File: src/rtl/instr_loader.sv
// Instruction-memory loader: assembles a little-endian byte stream into words,
// writes them from byte address 0 upward, and holds the processor in reset until done.
module instr_loader #(
  parameter int IWIDTH      = 32,
  parameter int AWIDTH_MEM  = 32,
  parameter int DEPTH_WORDS = 256,
  parameter int CWIDTH      = 16
) (
  input  logic                  il_clk,
  input  logic                  il_rst,
  input  logic                  il_i_start,
  input  logic [CWIDTH-1:0]     il_i_count,
  input  logic                  il_i_byte_valid,
  input  logic [7:0]            il_i_byte,
  output logic                  il_o_byte_ready,
  output logic                  il_o_mem_we,
  output logic [AWIDTH_MEM-1:0] il_o_mem_addr,
  output logic [IWIDTH-1:0]     il_o_mem_wdata,
  output logic                  il_o_cpu_rst,
  output logic                  il_o_cpu_ce,
  output logic                  il_o_done,
  output logic                  il_o_err
);

  localparam int NBYTES = IWIDTH / 8;
  localparam int BIDX_W = (NBYTES > 1) ? $clog2(NBYTES) : 1;
  localparam logic [CWIDTH:0]   DEPTH_LIM = (CWIDTH + 1)'(DEPTH_WORDS);
  localparam logic [BIDX_W-1:0] LAST_BYTE = BIDX_W'(NBYTES - 1);

  typedef enum logic [2:0] {IDLE, RECV, WRITE, DONE, ERR} state_e;

  state_e                  state_q;
  logic [CWIDTH-1:0]       count_q;
  logic [CWIDTH-1:0]       word_idx_q;
  logic [BIDX_W-1:0]       byte_idx_q;
  logic [IWIDTH-1:0]       asm_q;
  logic [IWIDTH-1:0]       asm_d;
  logic                    byte_ready_q;
  logic                    mem_we_q;
  logic [AWIDTH_MEM-1:0]   mem_addr_q;
  logic [IWIDTH-1:0]       mem_wdata_q;
  logic                    cpu_rst_q;
  logic                    cpu_ce_q;
  logic                    done_q;
  logic                    err_q;
  logic                    start_ok;
  logic                    byte_fire;

  // Assembly register with the incoming byte merged in, so the final byte of
  // a word can go straight to the write-data register.
  always_comb begin
    asm_d = asm_q;
    asm_d[{byte_idx_q, 3'b000} +: 8] = il_i_byte;
  end

  assign start_ok  = (il_i_count != '0) && ({1'b0, il_i_count} <= DEPTH_LIM);
  assign byte_fire = il_i_byte_valid && byte_ready_q;

  // NOTE: every register here is updated with <= so all next-state decisions
  // see the values from before this edge, regardless of statement order.
  always_ff @(posedge il_clk) begin
    if (il_rst) begin
      state_q      <= IDLE;
      count_q      <= '0;
      word_idx_q   <= '0;
      byte_idx_q   <= '0;
      asm_q        <= '0;
      byte_ready_q <= 1'b0;
      mem_we_q     <= 1'b0;
      mem_addr_q   <= '0;
      mem_wdata_q  <= '0;
      cpu_rst_q    <= 1'b1;
      cpu_ce_q     <= 1'b0;
      done_q       <= 1'b0;
      err_q        <= 1'b0;
    end else begin
      case (state_q)
        IDLE, DONE, ERR: begin
          if (il_i_start) begin
            done_q    <= 1'b0;
            cpu_rst_q <= 1'b1;
            cpu_ce_q  <= 1'b0;
            if (start_ok) begin
              state_q      <= RECV;
              count_q      <= il_i_count;
              word_idx_q   <= '0;
              byte_idx_q   <= '0;
              byte_ready_q <= 1'b1;
              err_q        <= 1'b0;
            end else begin
              state_q      <= ERR;
              byte_ready_q <= 1'b0;
              err_q        <= 1'b1;
            end
          end
        end
        RECV: begin
          if (byte_fire) begin
            asm_q <= asm_d;
            if (byte_idx_q == LAST_BYTE) begin
              state_q      <= WRITE;
              byte_idx_q   <= '0;
              byte_ready_q <= 1'b0;
              mem_we_q     <= 1'b1;
              mem_addr_q   <= AWIDTH_MEM'(word_idx_q) << 2;
              mem_wdata_q  <= asm_d;
            end else begin
              byte_idx_q <= byte_idx_q + BIDX_W'(1);
            end
          end
        end
        WRITE: begin
          mem_we_q <= 1'b0;
          if (word_idx_q == count_q - CWIDTH'(1)) begin
            state_q   <= DONE;
            done_q    <= 1'b1;
            cpu_rst_q <= 1'b0;
            cpu_ce_q  <= 1'b1;
          end else begin
            state_q      <= RECV;
            word_idx_q   <= word_idx_q + CWIDTH'(1);
            byte_ready_q <= 1'b1;
          end
        end
        default: state_q <= IDLE;
      endcase
    end
  end

  assign il_o_byte_ready = byte_ready_q;
  assign il_o_mem_we     = mem_we_q;
  assign il_o_mem_addr   = mem_addr_q;
  assign il_o_mem_wdata  = mem_wdata_q;
  assign il_o_cpu_rst    = cpu_rst_q;
  assign il_o_cpu_ce     = cpu_ce_q;
  assign il_o_done       = done_q;
  assign il_o_err        = err_q;

endmodule

File: config.mk
export PLATFORM = asap7
export DESIGN_NAME = instr_loader
export DESIGN_NICKNAME = d
export VERILOG_FILES = /design/src/rtl/instr_loader.sv
export SDC_FILE = /design/constraint.sdc
export NUM_CORES = 1
export LEC_CHECK = 0
export BUFFER_PORTS_ARGS = -buffer_cell BUFx2_ASAP7_75t_R
export CAP_MARGIN = 0
export CORE_AREA = 3 3 15.1 15.3
export CORNER = TC
export DETAILED_ROUTE_END_ITERATION = 7
export DIE_AREA = 0 0 18.1 18.3
export PLACE_DENSITY_LB_ADDON = 0.08
export SLEW_MARGIN = 20
export SYNTH_ARGS = -nofsm -noshare
export SYNTH_HDL_FRONTEND = slang
export SYNTH_SLANG_ARGS = --single-unit
export TNS_END_PERCENT = 30
File: constraint.sdc
# times in ps, capacitances in fF
create_clock -name il_clk -period 433 [get_ports il_clk]
set_input_delay 43.3 -clock il_clk [delete_from_list [all_inputs] [get_ports il_clk]]
set_output_delay 43.3 -clock il_clk [all_outputs]
set_load 1 [all_outputs]
==> run summary, run 1 <==
area of the multi-input gates = 39.1 um2
Max Clk Rate = 2.42 GHz
Pre-Repair DR Iteration Count = 4
max-cap violations = 0
IO Pins = 98
Via density = 6.83
status = complete, no violations
register area = 33.2 um2
vias in the first global route = 5274
Hold Path Cell Cnt = 3
crit path capture type = flop
post-route design area = 94.2 um2
Port Buf Inserts = 81
normalized max-slew margin = 0.523
die width = 18.1 um
Worst VDD drop = 2550 uV
Initial Util = 0.567
total congestion overflow = 0
worst min path class = primary input to flop
Register-to-Register Path Depth = 9
post-synthesis sequential area ratio = 0.410
die area = 331 um2
Yosys warnings = 1
Total Wirelength = 1.73 mm
TritonCTS clock tree = done
clock transition at the registers of the reported paths = 14 ps
area share of fa/ha/maj cells after synthesis = 0
H-tree lvl count = 4
Starting DRT DRC Count = 156
minimum clock period = 413 ps
worst path required time = 507 ps
Clk Latency, worst-skew pair = 82 ps
Core Util, Final = 0.659
die height = 18.3 um
Worst Path Max Fanout = 11
# setup viols final = 0
crit start category = flop
fin crit share = 0.953
xor/xnor cell area share of the yosys netlist = 0.0496
count of different cell masters after synthesis = 34
TritonCTS buffer count = 17
DR WL/cell = 2.09 um
pwr dens = 7970 nW/um2
Antenna Cells = 0
Max Slew Vio Count = 0
main combinational cell family by area after synthesis = compound AO/OA/AOI/OAI gates
CTS Buffer Depth = 2
# clock sinks = 114
Yosys reg bits = 114
Leak = 0.0965 uW
Total GRT Usage = 0.0627
clk_skew = 5.27 ps
Hold Fails Final Rpt = 0
vias after detailed routing = 5627
CP Cell Sequence = AND5x2 -> AND5x1 -> AND3x1 -> XNOR2x2 -> AND5x2 -> AO21x1 -> BUFx6f -> OA211x2 -> AO21x1
share of layout cells above drive strength 1 = 0.374
Worst EP arrival = 487 ps
DRC Markers = 0
TNS Setup = 0 ps
Root Driver = BUFx4
Placer Congestion = 0.548
Area Overhead vs Synth = 16.2%
cells after synthesis = 631
Post-layout nets = 752
asr flop ratio synth = 0
postcts setup bufs = 0
area of the mapped netlist = 81.1 um2
Slowest Stage Delay on Critical Path = 63 ps
Max stage delay cell, worst path = DFFHQNx1
Core Box Area = 143 um2
post-place instance area = 87.3 um2
largest net degree at the start of global routing = 48
post-route ant nets = 0
Area contributors post-synth = DFFHQNx1 (41%), OA211x2 (7.8%), NAND2x1 (5.8%)
FILL cells = 792
top-area cell type share of the netlist area = 0.410
post-synthesis compound-gate area fraction = 0.230
simple-gate share of the synthesized area = 0.203
hpwl dp = 1.31 mm
CP Class = flop to flop
Final WS setup = 20.2 ps
first-pass GRT wire length = 2.70 mm
Yosys top cell by area = DFFHQNx1
Post-synth top flop = DFFHQNx1
RSZ-0062 raised after global routing = false
worst slew pin tran = 153 ps
Mapped Avg Cell Area = 0.128 um2
number of core rows = 44
Setup WS pre-CTS = 21.7 ps
[worst max-delay path: cells and delay by family (launching register included)]
family	cells	cell delay, ps
DFF	1	63
and+or+nand+nor	4	171
AOI/OAI and AO/OA	3	97
buffers and inverters	1	33
xor gates and xnor gates	1	38
[synthesized netlist by cell type (6+ instances only)]
library cell and n:
INVx1 82, AND4x1 12, OA211x2 54, OR5x1 6, BUFx2 57, AND2x2 10, OR3x1 10, XOR2x2 11
OA21x2 22, AND5x1 11, XNOR2x2 13, AO21x1 52, AND3x1 14, AOI21x1 31, NOR2x1 35, NAND2x1 54
OR4x1 8, DFFHQNx1 114
[path summary, 6_finish.rpt]
kind,startpoint,endpoint,slack [ps]
max,count_q[4]$_SDFFE_PP0P_,word_idx_q[7]$_SDFFE_PP0P_,20
min,il_i_count[3],count_q[3]$_SDFFE_PP0P_,12
min reg2reg,il_o_mem_wdata[19]$_SDFFE_PP0P_,il_o_mem_wdata[19]$_SDFFE_PP0P_,53
max reg2reg,count_q[4]$_SDFFE_PP0P_,word_idx_q[7]$_SDFFE_PP0P_,20
[power by group]
group | internal, uW | switching, uW | total (uW)
Clock | 253 | 130 | 383
Sequential | 317 | 2.34 | 319
Combinational | 21.6 | 26.7 | 48.4
[sequential cells by signal (all words and copies together), names as in the netlist]
register	count
il_o_mem_we	1
state_q	3
count_q	16
il_o_mem_addr	16
byte_idx_q	2
il_o_done	1
il_o_mem_wdata	32
il_o_err	1
il_o_byte_ready	1
word_idx_q	16
il_o_cpu_rst	1
asm_q	24
[metrics by stage]
| stage | instances | hold WS (ps) | total power (uW) |
|---|---|---|---|
| after floorplan | 646 | 51.4 | 366 |
| after global placement | 775 | 52.6 | 373 |
| after detailed placement | 775 | 53.1 | 373 |
| after CTS | 818 | 0.0502 | 752 |
| after global routing | 824 | 7.81 | 766 |
| final | 824 | 12.3 | 750 |
[repair_timing]
action	4_1_cts	5_1_grt
hold buffers	12	6
endpoints found under the hold margin	16	17
resized for setup	0	0
[logic make-up (layout without fill, tap and decap cells)]
kind of cell | Yosys count | after routing
buffers and inverters | 145 | 235
AND/OR/NAND/NOR | 171 | 171
other | 1 | 16
flip-flops | 114 | 114
XOR/XNOR | 25 | 25
AO/OA/AOI/OAI | 175 | 175
[routing by layer]
layer | part of all wire | track usage | vias up | wire, um
M1 | - | - | 2297 | -
M4 | 0.10 | 0.0296 | 66 | 172
M5 | 0.029 | 0.0168 | 0 | 50
M7 | 0 | 0 | - | 0
M3 | 0.50 | 0.129 | 273 | 857
M2 | 0.37 | 0.128 | 2991 | 646
M6 | 0 | 0 | 0 | 0
[cell type report]
type | count | area share
inverters | 82 | 0.0382
flip-flops and latches | 114 | 0.353
repair buffers | 122 | 0.0992
multi-input cells | 371 | 0.416
clock inverters | 4 | 0.00340
clock buffers | 27 | 0.0562
tie cells | 16 | 0.00743
well taps | 88 | 0.0272
[placed cells by master, fill, tap and decap left out, drive strengths merged, types with 11 or more instances in the layout]
cell and count:
XNOR2 14, AOI21 31, OA21 22, BUF 149, TIELO 16, INV 86, NOR2 35, NAND2 54
DFFHQN 114, AND3 15, AO21 55, XOR2 11, OA211 54, AND5 13, AND4 12
Power figures use the tool's default switching activity.
==> inputs of run 2 (changes only) <==
ABC_AREA = 1   (was unset)
CORE_AREA = 3 3 15.7 15.9   (was 3 3 15.1 15.3)
DIE_AREA = 0 0 18.7 18.9   (was 0 0 18.1 18.3)
==> run summary, run 2 <==
status = complete, no violations
Post-synth top flop = DFFHQNx1
vias after detailed routing = 6337
post-place instance area = 97.7 um2
most frequent cells in the layout = OA21x2 (118), DFFHQNx1 (114), INVx1 (107), NAND2x1 (100), BUFx2 (93)
die height = 18.9 um
RSZ-0062 raised after global routing = false
Worst VDD drop = 3600 uV
Net Sw Power = 162 uW
simple-gate share of the synthesized area = 0.222
post-route ant nets = 0
die area = 353 um2
Area contributors post-synth = DFFHQNx1 (36%), OA21x2 (13%), NAND2x1 (9.5%)
most common cell after layout, fill and taps aside = OA21x2
count of different cell masters after synthesis = 27
pwr dens = 7520 nW/um2
Max Clk Rate = 2.42 GHz
first-pass GRT wire length = 3.04 mm
minimum clock period = 413 ps
Yosys reg bits = 114
area share of fa/ha/maj cells after synthesis = 0
TNS Setup = 0 ps
Worst Path Max Fanout = 10
crit path capture type = flop
Initial Util = 0.584
hpwl dp = 1.45 mm
Leak = 0.106 uW
power share of the clock group = 0.539
Mapped Avg Cell Area = 0.122 um2
Yosys top cell by area = DFFHQNx1
clock transition at the registers of the reported paths = 14 ps
most instantiated cells after synthesis = OA21x2 (118), DFFHQNx1 (114), INVx1 (109)
worst min path class = primary input to flop
Total Wirelength = 1.93 mm
total congestion overflow = 0
H-tree lvl count = 4
max-cap violations = 0
# clock sinks = 114
TritonCTS buffer count = 17
Yosys warnings = 1
share of layout cells above drive strength 1 = 0.388
Post-layout nets = 855
Pre-Repair DR Iteration Count = 4
post-cts sizing count = 0
DR WL/cell = 2.07 um
# setup viols final = 0
Hold Fails Final Rpt = 0
Antenna Cells = 0
Worst Setup SP = count_q[0]$_SDFFE_PP0P_
Core Box Area = 157 um2
number of core rows = 46
largest net degree at the start of global routing = 65
Sw Ratio = 0.206
Via density = 6.80
count leader, synth = OA21x2
TritonCTS clock tree = done
Pint = 625 uW
post-synthesis compound-gate area fraction = 0.285
Area Overhead vs Synth = 14.1%
Reg power frac = 0.404
Worst EP arrival = 476 ps
area of the mapped netlist = 91.7 um2
IO Pins = 98
main combinational cell family by area after synthesis = compound AO/OA/AOI/OAI gates
top-area cell type share of the netlist area = 0.362
DRC Markers = 0
crit start category = flop
post-synthesis sequential area ratio = 0.362
vias in the first global route = 5971
Placer Congestion = 0.548
normalized max-slew margin = 0.524
CP Class = flop to flop
Max Slew Vio Count = 0
Root Driver = BUFx4
post-route design area = 105 um2
worst path required time = 496 ps
Port Buf Inserts = 81
asr flop ratio synth = 0
fin crit share = 0.954
Reg-to-Reg Start = count_q[0]$_SDFFE_PP0P_
hold_sp = il_i_byte[7]
Starting DRT DRC Count = 127
combinational group share of total power = 0.058
Total GRT Usage = 0.0662
die width = 18.7 um
CTS Buffer Depth = 2
worst slew pin tran = 152 ps
xor/xnor cell area share of the yosys netlist = 0.0299
cells after synthesis = 751
max reg flops = 32
Clk Latency, worst-skew pair = 83 ps
clk_skew = 4.79 ps
[run 2: cell count changes in the layout (fill, tap and decap cells not counted), sizes merged, moves of 13 or more]
cell,delta
OA21,+96
INV,+25
AO21,-39
NAND2,+51
AND5,-13
BUF,-17
OAI21,+31
OA211,-20
[run 2: power groups by stage]
| stage | Combinational (uW) | Clock, uW | Sequential [uW] |
|---|---|---|---|
| finish | 45.4 | 424 | 318 |
| global route | 47.9 | 439 | 317 |
| CTS | 45.3 | 426 | 318 |
| detailed placement | 43.7 | 0 | 327 |
| global placement | 43.5 | 0 | 327 |
| floorplan | 36.9 | 0 | 327 |
[run 2: timing repair]
item	in CTS	in global routing
setup endpoints to repair	0	0
setup buffers	0	0
endpoints found under the hold margin	9	0
hold buffers	9	0
[run 2: final cells by class]
type | instances | area, um2
Clock buffer | 30 | 6.07
Clock inverter | 2 | 0.175
Fill cell | 850 | 52.3
Inverter | 109 | 4.80
Multi-Input combinational cell | 467 | 49.2
Sequential cell | 114 | 33.2
Tap cell | 92 | 2.68
Tie cell | 16 | 0.700
Timing Repair Buffer | 102 | 7.73
[run 2: worst max-delay path, stage by stage, from the launching register on]
cell and delay (ps):
DFFHQNx1 70, NAND2x2 39, NOR2x2 42, NAND2x2 30, NOR2x2 21, XOR2x2 30, NOR2x1 12, NOR2x1 18
NAND3x2 27, NOR2x1 16, AOI21x1 17, BUFx3 36, NAND2x1 15, AOI21x1 13
[run 2: cell families after synthesis]
kind of cell,count (synthesis)
and+or+nand+nor,208
other,1
DFF,114
buffers and inverters,169
xor gates and xnor gates,17
AOI/OAI and AO/OA,242
[run 2: path summary, 6_finish.rpt]
kind,end,slack [ps],cells past startpoint
worst min-delay path,il_o_mem_wdata[31]$_SDFFE_PP0P_,8,3
worst min register to register,count_q[15]$_SDFFE_PP0P_,65,2
worst max register to register,word_idx_q[14]$_SDFFE_PP0P_,20,13
worst max-delay path,word_idx_q[14]$_SDFFE_PP0P_,20,13
[run 2: per-layer routing]
layer / vias up / wire length (um) / track usage
M1: 2557 / - / -
M2: 3410 / 749 / 0.142
M3: 288 / 896 / 0.126
M4: 82 / 185 / 0.0301
M5: 0 / 99 / 0.0247
M6: 0 / 0 / 0
M7: - / 0 / 0
[run 2: through the flow]
stage / power (uW) / std cells / util / setup slack [ps] / hold WS (ps)
2_1_floorplan: 363 / 766 / - / 32.7 / 61.3
3_3_place_gp: 370 / 891 / 0.623 / 39.6 / 64.6
3_5_place_dp: 371 / 891 / 0.623 / 31.5 / 65.5
4_1_cts: 789 / 932 / 0.667 / 21.9 / 5.55
5_1_grt: 804 / 932 / 0.667 / 3.76 / 2.82
6_report: 787 / 932 / 0.667 / 19.8 / 7.80
==> inputs of run 3 (changes only) <==
--- a/config.mk
+++ b/config.mk
@@ -14,3 +14,3 @@
 export DIE_AREA = 0 0 18.7 18.9
-export PLACE_DENSITY_LB_ADDON = 0.08
+export PLACE_DENSITY_LB_ADDON = 0.3
 export SLEW_MARGIN = 20
==> constraint.sdc (replaced) <==
# times in ps, capacitances in fF
create_clock -name il_clk -period 433 [get_ports il_clk]
set_input_delay 21.65 -clock il_clk [delete_from_list [all_inputs] [get_ports il_clk]]
set_output_delay 21.65 -clock il_clk [all_outputs]
set_load 1 [all_outputs]
==> run summary, run 3 (same netlist as run 2, synthesis figures left out) <==
status = complete, no violations
CP Class = flop to flop
Starting DRT DRC Count = 151
crit path capture type = flop
clk_skew = 5.30 ps
Worst EP arrival = 479 ps
Total GRT Usage = 0.0663
total congestion overflow = 0
Worst VDD drop = 2580 uV
Clk Latency, worst-skew pair = 83 ps
Root Driver = BUFx4
Area Overhead vs Synth = 14.9%
Leak = 0.106 uW
fin crit share = 0.962
hold_sp = il_i_byte[7]
Hold Fails Final Rpt = 0
largest net degree at the start of global routing = 60
# clock sinks = 114
max-cap violations = 0
worst min path class = primary input to flop
die height = 18.9 um
Initial Util = 0.584
number of core rows = 46
worst reg2reg setup slack = 16 ps
die width = 18.7 um
max reg flops = 32
share of layout cells above drive strength 1 = 0.404
IO Pins = 98
DRC Markers = 0
TritonCTS clock tree = done
post-cts sizing count = 0
post-route ant nets = 0
Via density = 6.74
pwr dens = 6970 nW/um2
die area = 353 um2
Placer Congestion = 0.544
DR WL/cell = 2.02 um
clock transition at the registers of the reported paths = 14 ps
Register-to-Register Path Depth = 12
Hold Path Cell Cnt = 4
TNS Setup = 0 ps
Max Slew Vio Count = 0
vias in the first global route = 6134
hpwl dp = 1.43 mm
Post-layout nets = 878
Max Clk Rate = 2.40 GHz
CTS Buffer Depth = 2
area of the multi-input gates = 49.2 um2
Pre-Repair DR Iteration Count = 3
TritonCTS buffer count = 17
normalized max-slew margin = 0.540
most frequent cells in the layout = OA21x2 (118), DFFHQNx1 (114), BUFx2 (113), INVx1 (107), NAND2x1 (100)
Port Buf Inserts = 81
Worst Path Max Fanout = 10
most common cell after layout, fill and taps aside = OA21x2
vias after detailed routing = 6426
FILL cells = 779
Crit Reg-Reg Endpoint = word_idx_q[14]$_SDFFE_PP0P_
postcts setup bufs = 0
RSZ-0062 raised after global routing = false
# setup viols final = 0
Worst Setup SP = count_q[2]$_SDFFE_PP0P_
Total Wirelength = 1.93 mm
Antenna Cells = 0
Core Util, Final = 0.671
worst hold endpoint = il_o_mem_wdata[31]$_SDFFE_PP0P_
crit start category = flop
minimum clock period = 417 ps
first-pass GRT wire length = 3.08 mm
worst path required time = 496 ps
register area = 33.2 um2
Core Box Area = 157 um2
worst slew pin tran = 147 ps
H-tree lvl count = 4
Reg-to-Reg Start = count_q[2]$_SDFFE_PP0P_
==> run 3: cell count changes in the layout (fill, tap and decap cells not counted) <==
cell    before  now
BUFx2       93  113
BUFx3       10   13
BUFx24       3    1
INVx3        1    3
BUFx10      20   19
BUFx6f       2    1
INVx5        1    2
==> run 3: final cells by class <==
type                            count  share of cell area
Clock inverter                      5             0.00401
Sequential cell                   114               0.316
Tie cell                           16             0.00664
Tap cell                           92              0.0255
Inverter                          109              0.0455
Multi-Input combinational cell    467               0.467
Timing Repair Buffer              125              0.0890
Clock buffer                       26              0.0466
==> run 3: through the flow <==
step / cells / area [um2] / worst slack (ps) / hold slack (ps) / total power, uW
CTS: 952 / 105 / 15.8 / 1.51 / 737
detailed placement: 893 / 97.8 / 27.5 / 59.0 / 371
floorplan: 766 / 92.4 / 32.7 / 39.6 / 363
finish: 954 / 105 / 16.3 / 4.68 / 735
global placement: 893 / 97.8 / 36.5 / 58.7 / 370
global route: 954 / 105 / 3.25 / 0.149 / 751
==> run 3: where the power goes <==
part / internal, uW / switching, uW
Sequential: 316 / 1.50
Combinational: 21.1 / 27.7
Clock: 235 / 133
Total: 572 / 162
==> run 3: worst max path at each step <==
stage,to,slack [ps],cells after the start
floorplan,word_idx_q[10]$_SDFFE_PP0P_,33,13
global placement,word_idx_q[14]$_SDFFE_PP0P_,37,12
detailed placement,word_idx_q[14]$_SDFFE_PP0P_,28,12
CTS,word_idx_q[9]$_SDFFE_PP0P_,16,12
global route,word_idx_q[12]$_SDFFE_PP0P_,3,12
finish,word_idx_q[14]$_SDFFE_PP0P_,16,12
==> run 3: metal layers <==
layer  track usage  part of all wire  wire length, um
M7               0                 0                0
M6               0                 0                0
M5          0.0252             0.049               95
M4          0.0285              0.10              200
M3           0.130              0.49              940
M2           0.140              0.36              689
==> run 3: critical path: stages (launching register included) <==
cell,delay [ps]
DFFHQNx1,72
NAND2x2,36
NOR2x2,39
NAND2x2,30
NOR2x2,21
XOR2x2,37
NOR2x1,11
NOR2x1,21
NAND3x2,17
NOR3x1,37
BUFx3,41
OAI21x1,15
AOI21x1,14
==> run 3: repair_timing <==
| item | in CTS | in global routing |
|---|---|---|
| hold buffers | 28 | 2 |
| endpoints found under the setup margin | 0 | 0 |
| hold endpoints to repair | 41 | 2 |
